`config.mk`:
```
export PLATFORM = ihp-sg13g2
export DESIGN_NAME = hazard_ctrl_flat
export DESIGN_NICKNAME = d
export VERILOG_FILES = /design/src/rtl/hazard_ctrl_pkg.sv /design/src/rtl/hazard_ctrl_if.sv /design/src/rtl/hazard_ctrl_stat_cnt.sv /design/src/rtl/hazard_ctrl.sv /design/src/flat_wrapper.sv
export SDC_FILE = /design/constraint.sdc
export NUM_CORES = 1
export LEC_CHECK = 0
export BUFFER_PORTS_ARGS = -buffer_cell sg13g2_buf_2
export CORE_MARGIN = 22
export CORE_UTILIZATION = 55
export CTS_CLUSTER_DIAMETER = 200
export CTS_CLUSTER_SIZE = 5
export DETAILED_ROUTE_END_ITERATION = 8
export MAX_ROUTING_LAYER = Metal4
export PLACE_DENSITY = 0.81
export SLEW_MARGIN = 20
export SYNTH_ARGS = -nofsm -noshare
export SYNTH_HDL_FRONTEND = slang
export SYNTH_SLANG_ARGS = --single-unit
```
`constraint.sdc`:
```
create_clock -name clk_i -period 1.3 [get_ports clk_i]
set_input_delay 0.065 -clock clk_i [delete_from_list [all_inputs] [get_ports clk_i]]
set_output_delay 0.065 -clock clk_i [all_outputs]
set_load 0.01 [all_outputs]
```
`src/rtl/hazard_ctrl_pkg.sv`:
```
// Shared types and constants for the pipeline hazard controller.
package hazard_pkg;

    // FSM state encoding (2 bits)
    typedef enum logic [1:0] {
        ST_RUN      = 2'b00,
        ST_LU_STALL = 2'b01,
        ST_MEM_WAIT = 2'b10
    } hz_state_e;

    // Architectural zero register; never a real producer
    localparam logic [4:0] REG_X0 = 5'd0;

    // Default MEM_WAIT timeout and the width that holds its full range
    localparam int TIMEOUT_CYC_DEF = 255;
    localparam int WAIT_W          = 16;

endpackage

```
`src/rtl/hazard_ctrl_if.sv`:
```
// Hazard controller bus: pipeline status in, stall/flush controls out.
// master = pipeline side that drives status, slave = hazard_ctrl.
interface hazard_ctrl_if;
    logic       id_valid_i;
    logic [4:0] id_rs1_i;
    logic [4:0] id_rs2_i;
    logic       ex_valid_i;
    logic       ex_memread_i;
    logic [4:0] ex_rsd_i;
    logic       branch_taken_i;
    logic       mem_busy_i;
    logic       pc_write_o;
    logic       if_id_write_o;
    logic       if_id_flush_o;
    logic       id_ex_write_o;
    logic       id_ex_bubble_o;
    logic       timeout_o;

    modport master (
        output id_valid_i, id_rs1_i, id_rs2_i, ex_valid_i, ex_memread_i,
               ex_rsd_i, branch_taken_i, mem_busy_i,
        input  pc_write_o, if_id_write_o, if_id_flush_o, id_ex_write_o,
               id_ex_bubble_o, timeout_o
    );

    modport slave (
        input  id_valid_i, id_rs1_i, id_rs2_i, ex_valid_i, ex_memread_i,
               ex_rsd_i, branch_taken_i, mem_busy_i,
        output pc_write_o, if_id_write_o, if_id_flush_o, id_ex_write_o,
               id_ex_bubble_o, timeout_o
    );
endinterface

```
`src/rtl/hazard_ctrl_stat_cnt.sv`:
```
// hazard_stat_cnt: wrap-around event counter with enable and sync clear.
module hazard_stat_cnt #(
    parameter int W = 32
) (
    input  logic         clk_i,
    input  logic         rst_i,
    input  logic         i_en,
    input  logic         i_clr,
    output logic [W-1:0] o_cnt
);

    logic [W-1:0] r_cnt;

    // Count enabled cycles; clear has priority over enable
    always_ff @(posedge clk_i or posedge rst_i) begin
        if (rst_i)      r_cnt <= '0;
        else if (i_clr) r_cnt <= '0;
        else if (i_en)  r_cnt <= r_cnt + 1'b1;
    end

    assign o_cnt = r_cnt;

endmodule

```
`src/rtl/hazard_ctrl.sv`:
```
// hazard_ctrl: load-use stall, memory freeze and branch flush control
// for a 5-stage pipeline. Outputs are Mealy (state + current inputs).
// Optional statistics counters are built when HAZARD_CTRL_STATS_EN is defined.
module hazard_ctrl
    import hazard_pkg::*;
#(
    parameter int TIMEOUT_CYC = TIMEOUT_CYC_DEF,
    parameter int CNT_W       = 32
) (
    input  logic             clk_i,
    input  logic             rst_i,
    hazard_ctrl_if.slave     bus
`ifdef HAZARD_CTRL_STATS_EN
    ,
    output logic [CNT_W-1:0] lu_stall_cnt_o,
    output logic [CNT_W-1:0] mem_wait_cnt_o,
    output logic [CNT_W-1:0] flush_cnt_o
`endif
);

    // Elaboration-time parameter sanity
    if (TIMEOUT_CYC < 1 || TIMEOUT_CYC > 65535) begin : g_bad_tmo
        $error("hazard_ctrl: TIMEOUT_CYC out of range");
    end
    if (CNT_W < 1) begin : g_bad_cntw
        $error("hazard_ctrl: CNT_W must be >= 1");
    end

    localparam logic [WAIT_W-1:0] TMO = WAIT_W'(TIMEOUT_CYC);

    hz_state_e         r_state, w_nxt;
    logic [WAIT_W-1:0] r_wait_cnt, w_wait_nxt;
    logic              r_timeout;

    logic w_lu, w_lu_take, w_busy_take;
    logic w_pc, w_ifid, w_idex, w_flush, w_bub;

    // Raw load-use match between the load in EX and the sources in ID
    assign w_lu = bus.id_valid_i & bus.ex_valid_i & bus.ex_memread_i &
                  (bus.ex_rsd_i != REG_X0) &
                  ((bus.ex_rsd_i == bus.id_rs1_i) | (bus.ex_rsd_i == bus.id_rs2_i));

    // State register
    always_ff @(posedge clk_i or posedge rst_i) begin
        if (rst_i) r_state <= ST_RUN;
        else       r_state <= w_nxt;
    end

    // Next state and Mealy outputs; priority is reset > mem_busy > LU > branch
    always_comb begin
        w_nxt       = ST_RUN;
        w_pc        = 1'b1;
        w_ifid      = 1'b1;
        w_idex      = 1'b1;
        w_flush     = 1'b0;
        w_bub       = 1'b0;
        w_lu_take   = 1'b0;
        w_busy_take = 1'b0;
        if (rst_i) begin
            w_pc    = 1'b0;
            w_ifid  = 1'b0;
            w_idex  = 1'b0;
            w_flush = 1'b1;
            w_bub   = 1'b1;
        end else if (bus.mem_busy_i) begin
            // Whole pipeline frozen, nothing inserted or cleared
            w_pc        = 1'b0;
            w_ifid      = 1'b0;
            w_idex      = 1'b0;
            w_busy_take = 1'b1;
            w_nxt       = ST_MEM_WAIT;
        end else begin
            case (r_state)
                // EX holds the bubble now, so LU is not re-evaluated
                ST_LU_STALL: w_flush = bus.branch_taken_i;
                // RUN, and MEM_WAIT releasing, both act as RUN this cycle
                default: begin
                    if (w_lu) begin
                        // Branch is dropped; it re-resolves after the stall
                        w_pc      = 1'b0;
                        w_ifid    = 1'b0;
                        w_bub     = 1'b1;
                        w_lu_take = 1'b1;
                        w_nxt     = ST_LU_STALL;
                    end else begin
                        w_flush = bus.branch_taken_i;
                    end
                end
            endcase
        end
    end

    // A wait cycle is any frozen cycle; the count saturates at the timeout
    assign w_wait_nxt = !w_busy_take      ? '0 :
                        (r_wait_cnt == TMO) ? r_wait_cnt : r_wait_cnt + 1'b1;

    // Consecutive wait-cycle counter, cleared once the freeze ends
    always_ff @(posedge clk_i or posedge rst_i) begin
        if (rst_i) r_wait_cnt <= '0;
        else       r_wait_cnt <= w_wait_nxt;
    end

    // Sticky timeout flag, cleared only by reset
    always_ff @(posedge clk_i or posedge rst_i) begin
        if (rst_i)                                 r_timeout <= 1'b0;
        else if (w_busy_take && (w_wait_nxt == TMO)) r_timeout <= 1'b1;
    end

    assign bus.pc_write_o     = w_pc;
    assign bus.if_id_write_o  = w_ifid;
    assign bus.id_ex_write_o  = w_idex;
    assign bus.if_id_flush_o  = w_flush;
    assign bus.id_ex_bubble_o = w_bub;
    assign bus.timeout_o      = r_timeout;

`ifdef HAZARD_CTRL_STATS_EN
    logic w_flush_take;

    // Flushes caused by a taken branch (reset's forced flush is not counted)
    assign w_flush_take = w_flush & ~rst_i;

    hazard_stat_cnt #(.W(CNT_W)) u_cnt_lu (
        .clk_i(clk_i), .rst_i(rst_i), .i_en(w_lu_take), .i_clr(1'b0), .o_cnt(lu_stall_cnt_o)
    );
    hazard_stat_cnt #(.W(CNT_W)) u_cnt_mw (
        .clk_i(clk_i), .rst_i(rst_i), .i_en(w_busy_take), .i_clr(1'b0), .o_cnt(mem_wait_cnt_o)
    );
    hazard_stat_cnt #(.W(CNT_W)) u_cnt_fl (
        .clk_i(clk_i), .rst_i(rst_i), .i_en(w_flush_take), .i_clr(1'b0), .o_cnt(flush_cnt_o)
    );
`endif

endmodule

```
`src/flat_wrapper.sv`:
```
// flat-port wrapper written by rule: the top's interface ports become plain ports
module hazard_ctrl_flat import hazard_pkg::*;
#(
    parameter int TIMEOUT_CYC = TIMEOUT_CYC_DEF,
    parameter int CNT_W       = 32
)
  (clk_i, rst_i, bus_id_valid_i, bus_id_rs1_i, bus_id_rs2_i, bus_ex_valid_i, bus_ex_memread_i, bus_ex_rsd_i, bus_branch_taken_i, bus_mem_busy_i, bus_pc_write_o, bus_if_id_write_o, bus_if_id_flush_o, bus_id_ex_write_o, bus_id_ex_bubble_o, bus_timeout_o);
  hazard_ctrl_if bus_i ();
  input  logic clk_i;
  input  logic rst_i;
  input wire logic [$bits(bus_i.id_valid_i)-1:0] bus_id_valid_i;
  input wire logic [$bits(bus_i.id_rs1_i)-1:0] bus_id_rs1_i;
  input wire logic [$bits(bus_i.id_rs2_i)-1:0] bus_id_rs2_i;
  input wire logic [$bits(bus_i.ex_valid_i)-1:0] bus_ex_valid_i;
  input wire logic [$bits(bus_i.ex_memread_i)-1:0] bus_ex_memread_i;
  input wire logic [$bits(bus_i.ex_rsd_i)-1:0] bus_ex_rsd_i;
  input wire logic [$bits(bus_i.branch_taken_i)-1:0] bus_branch_taken_i;
  input wire logic [$bits(bus_i.mem_busy_i)-1:0] bus_mem_busy_i;
  output wire logic [$bits(bus_i.pc_write_o)-1:0] bus_pc_write_o;
  output wire logic [$bits(bus_i.if_id_write_o)-1:0] bus_if_id_write_o;
  output wire logic [$bits(bus_i.if_id_flush_o)-1:0] bus_if_id_flush_o;
  output wire logic [$bits(bus_i.id_ex_write_o)-1:0] bus_id_ex_write_o;
  output wire logic [$bits(bus_i.id_ex_bubble_o)-1:0] bus_id_ex_bubble_o;
  output wire logic [$bits(bus_i.timeout_o)-1:0] bus_timeout_o;
  assign bus_i.id_valid_i = bus_id_valid_i;
  assign bus_i.id_rs1_i = bus_id_rs1_i;
  assign bus_i.id_rs2_i = bus_id_rs2_i;
  assign bus_i.ex_valid_i = bus_ex_valid_i;
  assign bus_i.ex_memread_i = bus_ex_memread_i;
  assign bus_i.ex_rsd_i = bus_ex_rsd_i;
  assign bus_i.branch_taken_i = bus_branch_taken_i;
  assign bus_i.mem_busy_i = bus_mem_busy_i;
  assign bus_pc_write_o = bus_i.pc_write_o;
  assign bus_if_id_write_o = bus_i.if_id_write_o;
  assign bus_if_id_flush_o = bus_i.if_id_flush_o;
  assign bus_id_ex_write_o = bus_i.id_ex_write_o;
  assign bus_id_ex_bubble_o = bus_i.id_ex_bubble_o;
  assign bus_timeout_o = bus_i.timeout_o;
  hazard_ctrl #(.TIMEOUT_CYC(TIMEOUT_CYC), .CNT_W(CNT_W)) u_core (.clk_i(clk_i), .rst_i(rst_i), .bus(bus_i));
endmodule
```
`ihp-sg13g2_excerpts/config.mk`:
```
# Excerpt of ihp-sg13g2/config.mk
# A value set with ?= is a default, which the design's own settings replace.
export DONT_USE_CELLS += \
sg13g2_lgcp_1 \
sg13g2_sighold \
sg13g2_slgcp_1 \
sg13g2_dfrbp_2
export MIN_ROUTING_LAYER    ?= Metal2
export MAX_ROUTING_LAYER    ?= Metal5
```
`ihp-sg13g2_excerpts/tech.lef`:
```
# Excerpt of ihp-sg13g2/lef/sg13g2_tech.lef
LAYER Metal1
  TYPE ROUTING ;
  DIRECTION HORIZONTAL ;
  PITCH 0.42 ;
  WIDTH 0.16 ;
END Metal1
LAYER Metal2
  TYPE ROUTING ;
  DIRECTION VERTICAL ;
  PITCH 0.48 ;
  WIDTH 0.20 ;
END Metal2
LAYER Metal3
  TYPE ROUTING ;
  DIRECTION HORIZONTAL ;
  PITCH 0.42 ;
  WIDTH 0.20 ;
END Metal3
LAYER Metal4
  TYPE ROUTING ;
  DIRECTION VERTICAL ;
  PITCH 0.48 ;
  WIDTH 0.20 ;
END Metal4
LAYER Metal5
  TYPE ROUTING ;
  DIRECTION HORIZONTAL ;
  PITCH 0.42 ;
  WIDTH 0.20 ;
END Metal5
# Excerpt of ihp-sg13g2/lef/sg13g2_stdcell.lef
SITE CoreSite
  CLASS CORE ;
  SIZE 0.48 BY 3.78 ;
END CoreSite
```
`ihp-sg13g2_excerpts/setRC.tcl`:
```
# Excerpt of ihp-sg13g2/setRC.tcl
# Resistance in kohm and capacitance in pF, per um of wire. Final timing uses extracted values instead.
set_layer_rc -layer Metal2 -resistance 2.53519E-03 -capacitance 1.69121E-04
set_layer_rc -layer Metal3 -resistance 1.54329E-03 -capacitance 1.82832E-04
set_layer_rc -layer Metal4 -resistance 6.31424E-04 -capacitance 1.66454E-04
set_layer_rc -layer Metal5 -resistance 6.84051E-04 -capacitance 8.57431E-05
set_wire_rc -signal -resistance 2.07259E-03 -capacitance 1.73072E-04
set_wire_rc -clock -resistance 2.48603E-03 -capacitance 1.44812E-04
```
`ihp-sg13g2_excerpts/cells.lib`:
```
/* Excerpt of the cell library that the flow read, with its values unchanged. It holds, for a
   selection of cell families, the type with the most total area after synthesis. It also covers
   part of the worst setup path after synthesis. Some of that path's arcs have their delay table,
   with only the index points near the path's slews and loads. Where several tables fit an arc's
   edges, the slowest sets its delay; tables that set no delay on this path are left out. Further
   tables are examples, with their first few index points only. Other cells, attributes and tables
   are omitted. */
/* ihp-sg13g2/lib/sg13g2_stdcell_typ_1p20V_25C.lib */
library (sg13g2_stdcell_typ_1p20V_25C) {
  delay_model : table_lookup;
  capacitive_load_unit (1,pf);
  leakage_power_unit : "1pW";
  time_unit : "1ns";
  voltage_unit : "1V";
  input_threshold_pct_fall : 50;
  input_threshold_pct_rise : 50;
  nom_temperature : 25;
  nom_voltage : 1.2;
  output_threshold_pct_fall : 50;
  output_threshold_pct_rise : 50;
  slew_lower_threshold_pct_fall : 20;
  slew_lower_threshold_pct_rise : 20;
  slew_upper_threshold_pct_fall : 80;
  slew_upper_threshold_pct_rise : 80;
  operating_conditions (sg13g2_stdcell_typ_1p20V_25C) {
    process : 1;
    temperature : 25;
    voltage : 1.2;
  }
  lu_table_template (TIMING_DELAY_7x7ds1) {
    variable_1 : input_net_transition;
    variable_2 : total_output_net_capacitance;
  }
  power_lut_template (passive_POWER_7x1ds1) {
    variable_1 : input_transition_time;
  }
  cell (sg13g2_a22oi_1) {
    area : 10.8486;
    pin (Y) {
      direction : "output";
      function : "!((A1*A2)+(B1*B2))";
      timing () {
        related_pin : "A1";
        timing_sense : negative_unate;
        timing_type : combinational;
        when : "(A2 * B1)";
        cell_rise (TIMING_DELAY_7x7ds1) {
          index_1 ("0.0186, 0.0966, 0.174");
          index_2 ("0.001, 0.0234");
          values ( \
            "0.0540753, 0.18555", \
            "0.082028, 0.218856", \
            "0.0986505, 0.246579" \
          );
        }
      }
    }
    pin (A1) {
      direction : "input";
      capacitance : 0.00310361;
    }
    pin (A2) {
      direction : "input";
      capacitance : 0.00309569;
    }
    pin (B1) {
      direction : "input";
      capacitance : 0.00303787;
    }
    pin (B2) {
      direction : "input";
      capacitance : 0.00301539;
    }
  }
  cell (sg13g2_buf_8) {
    area : 23.5872;
    pin (X) {
      direction : "output";
      function : "A";
      timing () {
        related_pin : "A";
        timing_sense : positive_unate;
        timing_type : combinational;
        cell_rise (TIMING_DELAY_7x7ds1) {
          index_1 ("0.0186, 0.0966, 0.174");
          index_2 ("0.001, 0.1872");
          values ( \
            "0.0558704, 0.128711", \
            "0.0936785, 0.167695", \
            "0.118276, 0.194256" \
          );
        }
      }
    }
    pin (A) {
      direction : "input";
      capacitance : 0.00856578;
    }
  }
  cell (sg13g2_dfrbpq_1) {
    area : 48.9888;
    cell_leakage_power : 510.516;
    pin (Q) {
      direction : "output";
      function : "IQ";
      timing () {
        related_pin : "CLK";
        timing_sense : non_unate;
        timing_type : rising_edge;
        cell_rise (TIMING_DELAY_7x7ds1) {
          index_1 ("0.0186, 0.0966");
          index_2 ("0.001, 0.0234, 0.039");
          values ( \
            "0.156312, 0.221556, 0.264872", \
            "0.193883, 0.259702, 0.303134" \
          );
        }
      }
    }
    pin (CLK) {
      direction : "input";
      capacitance : 0.00276968;
      internal_power () {
        rise_power (passive_POWER_7x1ds1) {
          index_1 ("0.0186, 0.0966, 0.174");
          values ( \
            "0.0110468, 0.0106605, 0.0106869" \
          );
        }
      }
    }
    pin (D) {
      direction : "input";
      capacitance : 0.00141962;
    }
    pin (RESET_B) {
      direction : "input";
      capacitance : 0.00508666;
    }
    ff (IQ,IQN) {
      clear : "RESET_B'";
      clocked_on : "CLK";
      next_state : "D";
    }
  }
  cell (sg13g2_nand2_1) {
    area : 7.2576;
    cell_leakage_power : 81.2456;
    pin (Y) {
      direction : "output";
      function : "!(A*B)";
    }
    pin (A) {
      direction : "input";
      capacitance : 0.00288593;
    }
    pin (B) {
      direction : "input";
      capacitance : 0.00297812;
    }
  }
  cell (sg13g2_nand4_1) {
    area : 10.8864;
    pin (Y) {
      direction : "output";
      function : "!(A*B*C*D)";
      timing () {
        related_pin : "C";
        timing_sense : negative_unate;
        timing_type : combinational;
        cell_fall (TIMING_DELAY_7x7ds1) {
          index_1 ("0.0186, 0.0966");
          index_2 ("0.001, 0.0234");
          values ( \
            "0.0791897, 0.257114", \
            "0.10484, 0.287102" \
          );
        }
      }
      timing () {
        related_pin : "D";
        timing_sense : negative_unate;
        timing_type : combinational;
        cell_fall (TIMING_DELAY_7x7ds1) {
          index_1 ("0.0186, 0.0966");
          index_2 ("0.001, 0.0234, 0.039");
          values ( \
            "0.0829563, 0.26089, 0.383439", \
            "0.108794, 0.289985, 0.412895" \
          );
        }
      }
    }
    pin (A) {
      direction : "input";
      capacitance : 0.00287103;
    }
    pin (B) {
      direction : "input";
      capacitance : 0.00301034;
    }
    pin (C) {
      direction : "input";
      capacitance : 0.00302907;
    }
    pin (D) {
      direction : "input";
      capacitance : 0.00299934;
    }
  }
  cell (sg13g2_nor2_1) {
    area : 7.2576;
    cell_leakage_power : 82.9235;
    pin (Y) {
      direction : "output";
      function : "!(A+B)";
    }
    pin (A) {
      direction : "input";
      capacitance : 0.00304068;
    }
    pin (B) {
      direction : "input";
      capacitance : 0.00291906;
    }
  }
  cell (sg13g2_o21ai_1) {
    area : 9.072;
    pin (Y) {
      direction : "output";
      function : "!((A1+A2)*B1)";
      timing () {
        related_pin : "A2";
        timing_sense : negative_unate;
        timing_type : combinational;
        cell_rise (TIMING_DELAY_7x7ds1) {
          index_1 ("0.0186, 0.0966");
          index_2 ("0.001, 0.0234");
          values ( \
            "0.0584838, 0.216364", \
            "0.0878974, 0.251992" \
          );
        }
      }
    }
    pin (A1) {
      direction : "input";
      capacitance : 0.00337155;
    }
    pin (A2) {
      direction : "input";
      capacitance : 0.0033406;
    }
    pin (B1) {
      direction : "input";
      capacitance : 0.00320963;
    }
  }
  cell (sg13g2_or4_2) {
    area : 16.3296;
    pin (X) {
      direction : "output";
      function : "(A+B+C+D)";
      timing () {
        related_pin : "A";
        timing_sense : positive_unate;
        timing_type : combinational;
        cell_fall (TIMING_DELAY_7x7ds1) {
          index_1 ("0.0966, 0.174, 0.3294");
          index_2 ("0.001, 0.0468");
          values ( \
            "0.257882, 0.363022", \
            "0.277402, 0.382876", \
            "0.308257, 0.41523" \
          );
        }
      }
    }
    pin (A) {
      direction : "input";
      capacitance : 0.00256792;
    }
    pin (B) {
      direction : "input";
      capacitance : 0.00249513;
    }
    pin (C) {
      direction : "input";
      capacitance : 0.0024635;
    }
    pin (D) {
      direction : "input";
      capacitance : 0.00237806;
    }
  }
  cell (sg13g2_xnor2_1) {
    area : 14.5152;
    cell_leakage_power : 194.767;
    pin (Y) {
      direction : "output";
      function : "!(A^B)";
    }
    pin (A) {
      direction : "input";
      capacitance : 0.00562179;
    }
    pin (B) {
      direction : "input";
      capacitance : 0.00508831;
    }
  }
}
```
==> Yosys cells after proc, flatten, opt, wreduce, memory -nomap -nowiden <==
Cells that the tools add are included.
{ "word_totals": {"ff_bits": 19, "input_bits": 22, "elab_cells": 38} }
{ "classes": {"n_addsub": 1, "n_eq_ne": 5, "mux": 22, "bitwise_logic": 5, "reduce_logical": 2} }
{ "ops": {"columns": ["operator", "n"], "rows": [
  ["$eq A16 B8 Y1 const B", 2],
  ["$mux W16", 2],
  ["$mux W1", 17],
  ["$add A16 B1 Y16 const B", 1],
  ["$eq A5 B5 Y1", 2],
  ["$mux W2", 3],
  ["$reduce_bool A5 Y1", 1],
  ["$and A1 B1 Y1", 4],
  ["$eq A2 B1 Y1 const B", 1],
  ["$logic_and A1 B1 Y1", 1],
  ["$or A1 B1 Y1", 1]
]} }

==> Logic depth before layout (Yosys ltp) <==
{ "depth": {"ltp_word": 8, "mapped_depth": 8, "mapped_depth_nobuf": 7} }

==> Worst setup path before layout <==
Ideal clock, no wire load.
{ "synth_timing": {"path_type": "register to register", "from": "reg u_core.r_wait_cnt[0]", "to": "reg u_core.r_timeout, in the netlist u_core.bus.timeout_o", "arrival_time_ps": 1068, "t_required_ps": 1171, "setup_slack_ps": 103, "stages_incl_launch_ff": 7, "path_buffers": 1, "synth_period_minus_slack_ps": 1197, "path_cell_list": "dfrbpq_1 buf_8 nand4_1 or4_2 a22oi_1 nand4_1 o21ai_1"} }
{ "synth_between": {"elab_chain_cells": 5, "elab_cells_between_ends": 6, "classes_between": "add/sub (1); eq/ne (2); mux (2); reduce/logical (1)"} }
{ "synth_rtl": {"columns": ["item", "line_no", "text"], "rows": [
  ["start: declaration", "hazard_ctrl.sv:32", "logic [WAIT_W-1:0] r_wait_cnt, w_wait_nxt;"],
  ["start signal: assignment", "hazard_ctrl.sv:100", "else r_wait_cnt <= w_wait_nxt;"],
  ["$add A16 B1 Y16 or $eq A16 B8 Y1 (tied branches)", "hazard_ctrl.sv:95", "(r_wait_cnt == TMO) ? r_wait_cnt : r_wait_cnt + 1'b1;"],
  ["$mux W16 *", "hazard_ctrl.sv:95", null],
  ["$mux W16 *", "hazard_ctrl.sv:94", "assign w_wait_nxt = !w_busy_take ? '0 :"],
  ["$eq A16 B8 Y1 *", "hazard_ctrl.sv:106", "else if (w_busy_take && (w_wait_nxt == TMO)) r_timeout <= 1'b1;"],
  ["$logic_and A1 B1 Y1 *", "hazard_ctrl.sv:106", null],
  ["end signal: assignment", "hazard_ctrl.sv:105", "if (rst_i) r_timeout <= 1'b0;"],
  ["end signal: assignment", "hazard_ctrl.sv:106", null],
  ["end: declaration", "hazard_ctrl.sv:33", "logic r_timeout;"]
]} }
Every way passes the cells marked *; elsewhere a longest branch is shown, timed or not.
A chain may end at the register's enable or synchronous reset.

==> Worst setup path in the final report <==
{ "layout_timing": {"from": "reg u_core.r_wait_cnt[5]", "to": "reg u_core.r_timeout, in the netlist u_core.bus.timeout_o"} }
Same word-level chain as after synthesis.

==> Use of the excerpt's cells after synthesis <==
{ "synth_cells_by_type": {"columns": ["cell", "n", "area_um2"], "rows": [
  ["dfrbpq_1", 19, 930.8],
  ["xnor2_1", 11, 159.7],
  ["nand2_1", 11, 79.8],
  ["nor2_1", 10, 72.6],
  ["nand4_1", 6, 65.3],
  ["o21ai_1", 7, 63.5],
  ["buf_8", 1, 23.6],
  ["or4_2", 1, 16.3],
  ["a22oi_1", 1, 10.8],
  ["types not in the excerpt (18)", 68, 711.2],
  ["all cells", 135, 2133.7]
]} }

==> Cell delays on the worst setup path before layout <==
Ideal clock, no wire load.
{ "synth_path_start": {"path_type": "register to register", "launch_clock_arrival_ns": 0.0000} }
{ "synth_arcs": {"columns": ["cell", "arc", "edge_in_out", "in_slew_ns", "load_pF", "arc_delay_ns"], "rows": [
  ["dfrbpq_1", "CLK->Q", "rise->rise", 0.0000, 0.0087, 0.1698],
  ["buf_8", "A->X", "rise->rise", 0.0467, 0.0292, 0.0806],
  ["nand4_1", "D->Y", "rise->fall", 0.0292, 0.0204, 0.2412],
  ["or4_2", "A->X", "fall->fall", 0.2551, 0.0031, 0.2984],
  ["a22oi_1", "A1->Y", "fall->rise", 0.0541, 0.0031, 0.0796],
  ["nand4_1", "C->Y", "rise->fall", 0.0753, 0.0032, 0.1152],
  ["o21ai_1", "A2->Y", "fall->rise", 0.0769, 0.0014, 0.0835]
]} }
{ "synth_path_end": {"arrival_time_ns": 1.0683, "t_required_ns": 1.1713, "setup_slack_ns": 0.1030} }

==> impl_metrics.tcl <==
set metrics [dict create \
    outcome "finished clean" \
    cts-root-buf "buf_2" \
    wl_per_cell_um 22.8 \
    place.gp.congestion 0.712 \
    worstPathArrival_ns 1.25 \
    period_needed_ns 1.19 \
    synthCells 135 \
    path_max_fanout 5 \
    core_area_mm2 0.00374 \
    netlist.top_cell.by_area "dfrbpq_1" \
    yosys-mux-area-fraction 0.0255 \
    fin_skew_ns 0.00483 \
    track_usage 0.0761 \
    firstDrtPassIters 4 \
    holdWs_ns 0.0265 \
    tightest_slew_ns 0.239 \
    critical_path_class "reg2reg" \
    ys_seq_elements 19 \
    yosysUniqueCellTypes 27 \
    yosys.area_share.xor_xnor 0.136 \
    num_io_pins 28 \
    finalSetupViolCount 0 \
    dpl.hpwl_um 3300 \
    synth_comb_area_leader "simple AND/OR/NAND/NOR gates" \
    syn_avg_cell_area_um2 15.8 \
    clk_pin_slew_worst_paths_ns 0.06 \
    synth_nets 157 \
    cts_num_sinks 19 \
    multi_input_area_mm2 0.00110 \
    antenna_found_initial 0 \
    routed_wl_um 4070 \
    seqCellArea_um2 934 \
    synth.area.top_cells "dfrbpq_1 (44%), xnor2_1 (7.5%), xor2_1 (6.1%), nand2_1 (3.7%), nor2_1 (3.4%)" \
    timing.slew.headroom 0.905 \
    numCtsBuffers 5 \
    vias 1088 \
    clk_path_buf_depth 2 \
    grt_first_pass_wirelength_um 6620 \
    io_buffers 27 \
    yosysSeqAreaShare 0.436 \
    yosys_warnings 1 \
    max_freq_mhz 841 \
    synth_compound_area_frac 0.0842 \
    drc 0 \
    slew_violations 0 \
    leakagePower_nw 89.7 \
    endpoint_kind "flop" \
    clk_latency_ns 0.19 \
    synthDominantCellAreaShare 0.436 \
    cts_tree "built" \
    irDropWorstVdd_uv 3810 \
    antennaDiodeCount 0 \
    setup_tns_ns 0 \
    grt_pass1_vias 1131 \
    drv_cap 0 \
    htreeDepth 2 \
    die_area_mm2 0.0113 \
    nWellTaps 0 \
    syn_area_mm2 0.00213 \
    drv_fanout 0 \
    required_ns 1.36 \
    pwr_density_cell_mw_per_mm2 430 \
    critPathLaunchType "flop" \
    finalNetCount 201 \
    grt_max_degree 9 \
    rows 16 \
    initialDrtViolationCount 55 \
    die_w_um 106 \
    fill_cells 185 \
    r2r_setup_slack_ns 0.11 \
    die_y_um 106 \
    synthSimpleGateAreaFrac 0.268 \
    syn_to_final_growth_pct 17.3 \
    hold_violations 0 \
    overflow 0 \
    viasPerCell 6.11 \
    initial_utilization 0.570 \
    postRouteAntennaNets 0 \
    hold_class "in2reg" \
    post-route-period-util 0.914 \
    drive_gt1_frac 0.219 \
    final_util 0.669 \
]
-- power by group --
group | switching (mW) | internal, mW | total (mW)
sequential | 0.00267 | 0.786 | 0.789
combinational | 0.0449 | 0.0428 | 0.0877
clock | 0.121 | 0.0788 | 0.200
-- state kept, by name (all words and copies together), names as in the netlist --
name and flops:
u_core.r_state 2, u_core.r_wait_cnt 16, u_core.bus.timeout_o 1
-- path summary, 6_finish.rpt --
check	start	endpoint	depth (start not counted)
worst min-delay path	bus_mem_busy_i	u_core.r_state[0]$_DFF_PP0_	2
worst max-delay path	u_core.r_wait_cnt[5]$_DFF_PP0_	u_core.bus.timeout_o$_DFFE_PP0P_	6
worst min register to register	u_core.bus.timeout_o$_DFFE_PP0P_	u_core.bus.timeout_o$_DFFE_PP0P_	2
worst max register to register	u_core.r_wait_cnt[5]$_DFF_PP0_	u_core.bus.timeout_o$_DFFE_PP0P_	6
min in group asynchronous	rst_i	u_core.r_state[0]$_DFF_PP0_	2
max in group asynchronous	rst_i	u_core.r_wait_cnt[11]$_DFF_PP0_	3
-- layout by cell type (no fill, tap or decap), drive strengths merged, types with 3 or more instances in the layout --
cell	n
nand2	11
buf	46
nor2	10
xor2	9
nand3	6
a21oi	7
nor4	6
nand2b	4
mux2	3
inv	11
nor3	5
o21ai	7
xnor2	11
nand4	6
dfrbpq	19
-- metrics by stage --
| step | power (mW) | cell area, um^2 | worst slack (ns) | instances |
|---|---|---|---|---|
| 3_3_place_gp | 0.881 | 2420 | 0.133 | 170 |
| 2_1_floorplan | 0.843 | 2130 | 0.103 | 135 |
| 4_1_cts | 1.08 | 2470 | 0.0508 | 176 |
| 5_1_grt | 1.12 | 2500 | -0.00366 | 178 |
| 6_report | 1.08 | 2500 | 0.111 | 178 |
| 3_5_place_dp | 0.886 | 2420 | 0.0699 | 170 |
-- critical path, stage by stage (launching register included) --
cell and delay, ns:
dfrbpq_1 0.22, nand4_1 0.13, buf_2 0.14, nor4_1 0.19
mux2_1 0.16, nand4_1 0.12, o21ai_1 0.10
-- cell usage after synthesis, drive strengths merged --
| cell type | count |
|---|---|
| dfrbpq | 19 |
| nand2 | 11 |
| xnor2 | 11 |
| inv | 10 |
| nor2 | 10 |
| xor2 | 9 |
| a21oi | 7 |
| o21ai | 7 |
| nand3 | 6 |
| nand4 | 6 |
| nor4 | 6 |
| buf | 5 |
| nor3 | 5 |
| nand2b | 4 |
| mux2 | 3 |
| a221oi | 2 |
| and2 | 2 |
| and3 | 2 |
| and4 | 2 |
| nand3b | 2 |
| nor2b | 2 |
| a21o | 1 |
| a22oi | 1 |
| or2 | 1 |
| or4 | 1 |
-- routing by layer --
metal,wire (um),GRT usage,up-vias
Metal1,-,-,567
Metal2,2220,0.139,505
Metal3,1770,0.0859,16
Metal4,74,0,0
Metal5,0,-,-
-- timing repair --
item / 4_1_cts / 5_1_grt
setup buffers: 0 / 1
hold buffers: 0 / 1
resized for setup: 0 / 5
setup endpoints to repair: 0 / 2
endpoints found under the hold margin: 0 / 1
-- cell families (layout without fill, tap and decap cells) --
| group | count (synthesis) | after routing |
|---|---|---|
| XOR/XNOR | 20 | 20 |
| buffers and inverters | 15 | 58 |
| AO/OA/AOI/OAI | 18 | 18 |
| AND/OR/NAND/NOR | 60 | 60 |
| flip-flops | 19 | 19 |
| multiplexers | 3 | 3 |
-- final cells by class --
class	count	area share
inverters	10	0.0217
repair buffers	42	0.147
clock inverters	1	0.00217
multi-input cells	101	0.438
clock buffers	5	0.0181
flip-flops and latches	19	0.373
Note: power is estimated with default switching activity, not from simulation.
